$ cat src/rtl/z80_io_port_ctrl.sv
// Z80 I/O cycle sequencer: input synchronisation, port decode, register handshake and bus ownership.
// Optional WAIT generation during reads is built when IOWAIT_EN is defined; otherwise wait_n is tied high.
module z80_io_port_ctrl #(
  parameter logic [7:0]  BASE_ADDR   = 8'h00,
  parameter int unsigned ADDR_BITS   = 1,
  parameter int unsigned TIMEOUT     = 15,
  parameter int unsigned SYNC_STAGES = 2
) (
  input  logic                 clk,
  input  logic                 rst_n,
  input  logic [7:0]           a,
  input  logic [7:0]           d_in,
  input  logic                 iorq_n,
  input  logic                 rd_n,
  input  logic                 wr_n,
  input  logic                 m1_n,
  output logic [7:0]           d_out,
  output logic                 d_oe,
  output logic                 busdir,
  output logic                 wait_n,
  output logic [ADDR_BITS-1:0] reg_idx,
  output logic [7:0]           reg_wdata,
  output logic                 reg_we,
  output logic                 reg_re,
  input  logic [7:0]           reg_rdata,
  input  logic                 reg_ack
);

  localparam int unsigned CntW = $clog2(TIMEOUT + 1);
  localparam logic [CntW-1:0] TimeoutVal = CntW'(TIMEOUT);

  localparam logic [2:0] StIdle     = 3'd0;
  localparam logic [2:0] StDecode   = 3'd1;
  localparam logic [2:0] StRdReq    = 3'd2;
  localparam logic [2:0] StRdDrive  = 3'd3;
  localparam logic [2:0] StTurn     = 3'd4;
  localparam logic [2:0] StWrStrobe = 3'd5;
  localparam logic [2:0] StWaitEnd  = 3'd6;

  logic [SYNC_STAGES-1:0] iorq_sync, rd_sync, wr_sync, m1_sync, vld_q;
  logic                   iorq_s, rd_s, wr_s, m1_s;
  logic                   armed_q, armed_d;
  logic                   hit;

  logic [2:0]           state_q, state_d;
  logic [CntW-1:0]      cnt_q, cnt_d;
  logic [7:0]           d_out_q, d_out_d;
  logic                 d_oe_q, d_oe_d;
  logic                 busdir_q, busdir_d;
  logic [ADDR_BITS-1:0] reg_idx_q, reg_idx_d;
  logic [7:0]           reg_wdata_q, reg_wdata_d;
  logic                 reg_we_q, reg_we_d;
  logic                 reg_re_q, reg_re_d;

  always_ff @(posedge clk) begin
    if (!rst_n) begin
      iorq_sync <= '1;
      rd_sync   <= '1;
      wr_sync   <= '1;
      m1_sync   <= '1;
      vld_q     <= '0;
      armed_q   <= 1'b0;
    end else begin
      iorq_sync <= {iorq_sync[SYNC_STAGES-2:0], iorq_n};
      rd_sync   <= {rd_sync[SYNC_STAGES-2:0], rd_n};
      wr_sync   <= {wr_sync[SYNC_STAGES-2:0], wr_n};
      m1_sync   <= {m1_sync[SYNC_STAGES-2:0], m1_n};
      vld_q     <= {vld_q[SYNC_STAGES-2:0], 1'b1};
      armed_q   <= armed_d;
    end
  end

  assign iorq_s = iorq_sync[SYNC_STAGES-1];
  assign rd_s   = rd_sync[SYNC_STAGES-1];
  assign wr_s   = wr_sync[SYNC_STAGES-1];
  assign m1_s   = m1_sync[SYNC_STAGES-1];

  // After reset, an IORQ already held low must be seen high once (with a full sync pipeline)
  // before any new cycle is accepted.
  assign armed_d = armed_q | ((&vld_q) & iorq_s);

  assign hit = (a[7:ADDR_BITS] == BASE_ADDR[7:ADDR_BITS]);

  always_comb begin
    state_d     = state_q;
    cnt_d       = cnt_q;
    d_out_d     = d_out_q;
    d_oe_d      = d_oe_q;
    busdir_d    = busdir_q;
    reg_idx_d   = reg_idx_q;
    reg_wdata_d = reg_wdata_q;
    reg_we_d    = 1'b0;
    reg_re_d    = 1'b0;
    unique case (state_q)
      StIdle: begin
        d_oe_d   = 1'b0;
        busdir_d = 1'b1;
        if (armed_q && !iorq_s) begin
          state_d = m1_s ? StDecode : StWaitEnd;
        end
      end
      StDecode: begin
        reg_idx_d = a[ADDR_BITS-1:0];
        if (iorq_s) begin
          state_d = StIdle;
        end else if (!hit) begin
          state_d = StWaitEnd;
        end else if (!rd_s) begin
          state_d  = StRdReq;
          reg_re_d = 1'b1;
          busdir_d = 1'b0;
          cnt_d    = '0;
        end else if (!wr_s) begin
          state_d = StWrStrobe;
        end
      end
      StRdReq: begin
        busdir_d = 1'b0;
        d_oe_d   = 1'b0;
        if (iorq_s) begin
          state_d = StTurn;
        end else if (reg_ack) begin
          d_out_d = reg_rdata;
          d_oe_d  = 1'b1;
          state_d = StRdDrive;
        end else if (cnt_q == TimeoutVal) begin
          d_out_d = 8'hFF;
          d_oe_d  = 1'b1;
          state_d = StRdDrive;
        end else begin
          cnt_d = cnt_q + CntW'(1);
        end
      end
      StRdDrive: begin
        d_oe_d   = 1'b1;
        busdir_d = 1'b0;
        if (iorq_s || rd_s) begin
          d_oe_d  = 1'b0;
          state_d = StTurn;
        end
      end
      // One guard cycle with busdir still low after d_oe has dropped.
      StTurn: begin
        d_oe_d   = 1'b0;
        busdir_d = 1'b1;
        state_d  = StIdle;
      end
      StWrStrobe: begin
        reg_wdata_d = d_in;
        reg_we_d    = 1'b1;
        state_d     = StWaitEnd;
      end
      StWaitEnd: begin
        if (iorq_s) begin
          state_d = StIdle;
        end
      end
      default: begin
        state_d  = StIdle;
        d_oe_d   = 1'b0;
        busdir_d = 1'b1;
      end
    endcase
  end

  always_ff @(posedge clk) begin
    if (!rst_n) begin
      state_q     <= StIdle;
      cnt_q       <= '0;
      d_out_q     <= 8'h00;
      d_oe_q      <= 1'b0;
      busdir_q    <= 1'b1;
      reg_idx_q   <= '0;
      reg_wdata_q <= 8'h00;
      reg_we_q    <= 1'b0;
      reg_re_q    <= 1'b0;
    end else begin
      state_q     <= state_d;
      cnt_q       <= cnt_d;
      d_out_q     <= d_out_d;
      d_oe_q      <= d_oe_d;
      busdir_q    <= busdir_d;
      reg_idx_q   <= reg_idx_d;
      reg_wdata_q <= reg_wdata_d;
      reg_we_q    <= reg_we_d;
      reg_re_q    <= reg_re_d;
    end
  end

`ifdef IOWAIT_EN
  logic wait_q, wait_d;

  // Low while the read request is still outstanding after its first cycle.
  always_comb begin
    wait_d = 1'b1;
    if (state_q == StRdReq && !iorq_s && !reg_ack && cnt_q != TimeoutVal) begin
      wait_d = 1'b0;
    end
  end

  always_ff @(posedge clk) begin
    if (!rst_n) begin
      wait_q <= 1'b1;
    end else begin
      wait_q <= wait_d;
    end
  end

  assign wait_n = wait_q;
`else
  assign wait_n = 1'b1;
`endif

  assign d_out     = d_out_q;
  assign d_oe      = d_oe_q;
  assign busdir    = busdir_q;
  assign reg_idx   = reg_idx_q;
  assign reg_wdata = reg_wdata_q;
  assign reg_we    = reg_we_q;
  assign reg_re    = reg_re_q;

endmodule

$ cat config.mk
export PLATFORM = ihp-sg13g2
export DESIGN_NAME = z80_io_port_ctrl
export DESIGN_NICKNAME = d
export VERILOG_FILES = /design/src/rtl/z80_io_port_ctrl.sv
export SDC_FILE = /design/constraint.sdc
export NUM_CORES = 1
export LEC_CHECK = 0
export ABC_AREA = 1
export BUFFER_PORTS_ARGS = -buffer_cell sg13g2_buf_2
export CORE_MARGIN = 20
export CORE_UTILIZATION = 50
export CTS_BUF_LIST = sg13g2_buf_8
export CTS_CLUSTER_DIAMETER = 50
export DETAILED_ROUTE_END_ITERATION = 8
export PLACE_DENSITY = 0.8
export SYNTH_ARGS = -nofsm -noshare
export SYNTH_HDL_FRONTEND = slang
export SYNTH_SLANG_ARGS = --single-unit
$ cat constraint.sdc
create_clock -name clk -period 1.4 [get_ports clk]
set_clock_uncertainty 0.2 [all_clocks]
set_input_delay 0.07 -clock clk [delete_from_list [all_inputs] [get_ports clk]]
set_output_delay 0.07 -clock clk [all_outputs]
set_load 0.05 [all_outputs]
==> results of run 1 <==
## power by group through the flow
stage          clock, uW  combinational (uW)  sequential, uW
3_3_place_gp           0                 518            1680
3_5_place_dp           0                 527            1680
5_1_grt              808                 689            1680
2_1_floorplan          0                 277            1780
4_1_cts              770                 581            1670
6_report             752                 622            1670
## state kept, by name, summed over array words and instances, names as in the netlist
name,flops
iorq_sync,2
vld_q,2
d_out,8
reg_we,1
wr_sync,2
reg_idx,1
cnt_q,4
busdir,1
m1_sync,2
state_q,3
reg_wdata,8
d_oe,1
armed_q,1
rd_sync,2
reg_re,1
## worst max-delay path, cell delays in order
cell and delay, ps:
dlygate4sd3_1 360, buf_2 80, nor2_2 60, nand2_2 70
nor3_2 120, nand3_1 130, buf_2 120, nand2_2 60
nand2_2 60, nand2_2 30, nor2b_1 30
## cells in the final DEF (no fill, tap or decap), types with 8 or more instances in the layout
cell / Yosys / routed
a21oi_1: 21 / 21
a221oi_1: 8 / 8
buf_1: 3 / 12
buf_2: 0 / 49
buf_8: 2 / 9
dfrbpq_1: 39 / 38
dlygate4sd3_1: 0 / 29
inv_1: 39 / 40
nand2_1: 31 / 20
nand2_2: 4 / 15
nand2b_1: 9 / 9
nand3_1: 12 / 12
nor2_1: 15 / 11
o21ai_1: 12 / 12
tiehi: 1 / 40
## Yosys cell counts
cell	number	area, um2
nand2b_1	9	81.65
a21oi_1	21	190.5
nor3_1	4	36.29
nor2b_1	7	63.50
nand3_1	12	108.9
dfrbpq_1	39	1911
inv_2	1	7.258
buf_8	2	47.17
o21ai_1	12	108.9
nand2_1	31	225.0
tiehi	1	7.258
a221oi_1	8	116.1
xnor2_1	1	14.52
nor2_1	15	108.9
nor2_2	2	21.77
or2_1	1	9.072
nand2_2	4	43.55
buf_1	3	21.77
inv_1	39	212.3
inv_4	1	10.89
nor3_2	2	32.66
## path summary, 6_finish.rpt
check,to,depth (start not counted),slack [ps],from
hold / removal,rd_sync[1]$_SDFF_PN1_,1,60,rd_sync[0]$_SDFF_PN1_
setup / recovery,state_q[2]$_SDFFE_PN0P_,11,70,a[6]
setup reg to reg,state_q[2]$_SDFFE_PN0P_,10,90,state_q[0]$_SDFFE_PN0P_
hold reg to reg,rd_sync[1]$_SDFF_PN1_,1,60,rd_sync[0]$_SDFF_PN1_
## metrics by stage
stage | instance area, um2 | hold slack (ps) | setup slack (ps)
floorplan | 3661 | -97.77 | 190.2
global placement | 4135 | 29.99 | 129.2
detailed placement | 4135 | 32.82 | 101.3
CTS | 4826 | 66.43 | 12.92
global route | 4883 | 81.33 | -62.15
finish | 4883 | 63.98 | 68.50
## repair_timing
| item | in CTS | in global routing |
|---|---|---|
| setup buffers | 0 | 3 |
| gates resized for setup | 0 | 19 |
| hold buffers | 29 | 0 |
| endpoints found under the hold margin | 24 | 0 |
| endpoints found under the setup margin | 0 | 8 |
## logic make-up after synthesis
kind of cell | count (synthesis) | share of synthesized area, %
and+or+nand+nor | 87 | 21.64
buffers and inverters | 46 | 8.861
AOI/OAI and AO/OA | 41 | 12.30
DFF | 39 | 56.55
xor gates and xnor gates | 1 | 0.4296
other | 1 | 0.2148
## routing by layer
metal / track usage [%] / up-vias / share of wire, % / wire [um]
Metal5: 0 / - / 0 / 0
Metal1: - / 946 / - / -
Metal4: 0 / 0 / 2.3 / 157
Metal3: 8.490 / 30 / 36 / 2400
Metal2: 18.79 / 705 / 62 / 4139
## cell type report
class                      count  area [um2]  share of cell area, %
inverter                      41       230.4                  4.719
multi-input combinational    129        1227                  25.12
timing repair buffer          90        1005                  20.59
tie                           40       290.3                  5.946
clock buffer                   9       212.3                  4.348
clock inverter                 1       5.443                 0.1115
sequential                    39        1912                  39.17
==> flow_metrics.tcl, run 1 <==
set metrics [dict create \
    power_frac_comb_pct 20.4 \
    firstDrtPassIters 4 \
    hold_violations 0 \
    drive_gt1_share_pct 24.64 \
    p_clk_share_pct 24.7 \
    finalNonFillerCells 349 \
    viasPerCell 4.817 \
    worst_pin_slew_ps 173.9 \
    synth_area_um2 3378 \
    groute.usage.overall_pct 6.496 \
    worstPathMaxFanout 3 \
    fmax_mhz 751.0 \
    tapCellCount 0 \
    maxCapViolations 0 \
    setup_violations 0 \
    die_h_um 122.2 \
    drv_fanout 0 \
    critPathKind "in2reg" \
    slew_headroom_pct 93.06 \
    worstHoldPathType "reg2reg" \
    grt_pass1_vias 1703 \
    crit_arrival_ps 1190 \
    clock_path_buffers 2 \
    p_per_area_nw_per_um2 624.0 \
    nets 381 \
    power_uw 3047 \
    antenna_cells 0 \
    slew_violations 0 \
    htree_levels 3 \
    num-fill-cells 292 \
    synth_cells 215 \
    dp_hpwl_um 4657 \
    yosysWarnings 1 \
    p_leak_uw 0.1338 \
    fp.dieArea_um2 14930 \
    sequentialPowerShare_pct 54.9 \
    cts_sinks 39 \
    cts_tree "built" \
    cp.required_ps 1260 \
    place_inst 311 \
    placeableCoreArea_um2 6477 \
    wl_um 6697 \
    min_period_over_period_pct 95.11 \
    wl_per_cell_um 19.19 \
    ant_nets 0 \
    ys_seq_area_share_pct 56.55 \
    drt_iter0_drc 69 \
    start_kind "input pin" \
    cts_inserted_buffers 9 \
    postLayoutCoreUtil_pct 75.38 \
    area_delta_synth_final_pct 44.52 \
    p_sw_share_pct 23.08 \
    switchingPower_uw 703.1 \
    cp-end-kind "register" \
    irDropWorstVdd_uv 11330 \
    clk_latency_ps 170 \
    grt-ovfl-total 0 \
    io_pins 53 \
    grt_max_degree 9 \
    syn_avg_cell_area_um2 15.71 \
    num_vias 1681 \
    ys_types 21 \
    drc 0 \
    initial_core_util_pct 52.16 \
    portBuffers 51 \
    cts_root_buf "buf_8" \
    setup-tns-final_ps 0 \
    die_w_um 122.2 \
    antenna_found_initial 0 \
    fin_crit_ps 1332 \
    num_rows 21 \
    outcome "finished clean" \
    clk_pin_slew_ps 30 \
    ys_ff_latch 39 \
    grt_first_pass_wirelength_um 10450 \
    gp_congestion 0.4907 \
    internal_power_uw 2343 \
]
No activity file was read; power rests on OpenSTA's default activity.
==> run 2: changes to the inputs <==
ABC_AREA = not set   (was 1)
CORE_MARGIN = 25   (was 20)
==> run 2 against run 1 <==
Compared with the run above:
- first-iteration DRC count rose by 20%
- synthesized cell count fell by 7.0%
- synthesized area fell by 0.27%
==> flow_metrics.tcl, run 2 <==
set metrics [dict create \
    outcome "finished clean" \
    viasPerCell 5.093 \
    postLayoutCoreUtil_pct 73.78 \
    ys_ff_latch 39 \
    cp.required_ps 1250 \
    setup-tns-final_ps 0 \
    synth_area_um2 3369 \
    slew_violations 0 \
    cp-end-kind "register" \
    synth-simple-area-share_pct 26.06 \
    tapCellCount 0 \
    synth.most_common_cell "dfrbpq_1" \
    switchingPower_uw 642.7 \
    whs_ps 30.05 \
    irDropWorstVdd_uv 5854 \
    grt_max_degree 9 \
    setup_violations 0 \
    p_clk_share_pct 25.1 \
    cts_tree "built" \
    num_rows 21 \
    portBuffers 51 \
    crit_arrival_ps 1160 \
    maxCapViolations 0 \
    wl_per_cell_um 21.22 \
    initial_core_util_pct 52.02 \
    placeableCoreArea_um2 6477 \
    hold_violations 0 \
    cp_slowest_stage_delay_ps 260 \
    antenna_found_initial 0 \
    synthTopCellsByArea "dfrbpq_1 (57%), o21ai_1 (5.7%), nor2_1 (5.6%), a21oi_1 (5.4%), nand2_1 (4.3%)" \
    groute.usage.overall_pct 5.771 \
    syn_avg_cell_area_um2 16.85 \
    sequentialPowerShare_pct 55.9 \
    slowest_stage "dfrbpq_1" \
    synth_mux_area_share_pct 0 \
    synth_cells 200 \
    area_delta_synth_final_pct 41.84 \
    nets 366 \
    die_w_um 132.1 \
    grt-ovfl-total 0 \
    worst_pin_slew_ps 245.4 \
    p_sw_share_pct 21.70 \
    start_kind "register" \
    ys_seq_area_share_pct 56.70 \
    htree_levels 3 \
    fmax_mhz 763.0 \
    synth_top_area_share_pct 56.70 \
    fp.dieArea_um2 17450 \
    synth_comb_area_leader "simple AND/OR/NAND/NOR gates" \
    yosysWarnings 1 \
    stdcell_area_um2 4779 \
    drt_iter0_drc 83 \
    slew_headroom_pct 90.21 \
    dp_hpwl_um 5233 \
    p_per_area_nw_per_um2 619.6 \
    cts_sinks 39 \
    worstHoldPathType "in2reg" \
    synth_xor_area_share_pct 0 \
    drc 0 \
    io_pins 53 \
    synth_area_leader_cell "dfrbpq_1" \
    clk_latency_ps 170 \
    clk_pin_slew_ps 30 \
    ant_nets 0 \
    internal_power_uw 2318 \
    cts_inserted_buffers 9 \
    cts_root_buf "buf_8" \
    min_period_over_period_pct 93.61 \
    grt_first_pass_wirelength_um 11040 \
    wl_um 7087 \
    synth_common_cells "dfrbpq_1 (39), nor2_1 (26), o21ai_1 (21)" \
    fin_crit_ps 1311 \
    postPlaceCellArea_um2 4151 \
    ys_dominant_reg_cell "dfrbpq_1" \
    final_cell_mix "buf_2 (54), tiehi (40), dfrbpq_1 (39)" \
    worstPathMaxFanout 6 \
    synth-compound-area-share_pct 12.65 \
    rsz0062_at_grt "false" \
    clock_path_buffers 2 \
    path_cells "buf_2 -> buf_1 -> or2_1 -> o21ai_1 -> a221oi_1 -> and3_1 -> nor3_2" \
    grt_pass1_vias 1733 \
    p_leak_uw 0.1423 \
    antenna_cells 0 \
    gp_congestion 0.5332 \
    power_frac_comb_pct 19.0 \
    firstDrtPassIters 4 \
    layout_commonest_cell "buf_2" \
    drive_gt1_share_pct 22.16 \
    num-fill-cells 286 \
    die_h_um 132.1 \
    drv_fanout 0 \
    critPathKind "reg2reg" \
    num_vias 1701 \
    ys_types 26 \
    power_uw 2961 \
]
[run 2: cell type report]
cell class	count	area (um2)	area share [%]
Clock buffer	9	212.3	4.442
Tie cell	40	290.3	6.074
Inverter	7	38.10	0.7973
Sequential cell	39	1911	39.98
Timing Repair Buffer	96	1018	21.30
Clock inverter	1	5.443	0.1139
Multi-Input combinational cell	142	1305	27.30
[run 2: through the flow]
step	std cells	worst slack, ps
floorplan	239	146.1
detailed placement	299	68.87
global placement	299	86.60
CTS	331	42.74
global route	334	15.19
finish	334	89.40
[run 2: cell families (layout without fill, tap and decap cells)]
logic type / after synthesis / count (layout)
AOI/OAI and AO/OA: 45 / 45
buffers and inverters: 18 / 113
DFF: 39 / 39
other: 1 / 40
and+or+nand+nor: 97 / 97
[run 2: path summary, 6_finish.rpt]
check	startpoint	end	slack, ps	cells after the start
min reg2reg	wr_sync[0]$_SDFF_PN1_	wr_sync[1]$_SDFF_PN1_	60	1
max	state_q[0]$_SDFFE_PN0P_	state_q[2]$_SDFFE_PN0P_	90	7
max reg2reg	state_q[0]$_SDFFE_PN0P_	state_q[2]$_SDFFE_PN0P_	90	7
min	a[1]	reg_re$_SDFF_PP0_	30	5
[run 2: layer usage]
layer	track usage [%]	wire length [um]
Metal3	8.143	2733
Metal2	15.81	4157
Metal4	0.05260	196
Metal5	0	0
[run 2: power by group through the flow]
stage               combinational (uW)  sequential, uW  clock (uW)
floorplan                          309            1720           0
detailed placement                 505            1670           0
finish                             562            1650         744
global placement                   498            1660           0
CTS                                547            1650         761
global route                       615            1660         811
[run 2: timing repair]
| item | 4_1_cts | 5_1_grt |
|---|---|---|
| hold buffers | 22 | 0 |
| resized for setup | 0 | 3 |
| endpoints found under the hold margin | 22 | 0 |
| setup buffers | 0 | 3 |
| setup endpoints to repair | 0 | 21 |
[run 2: critical path: cells and delay by family (launching register included)]
kind / cells / cell delay, ps
simple gates: 3 / 290
flops: 1 / 260
buf+inv: 2 / 260
compound gates: 2 / 200
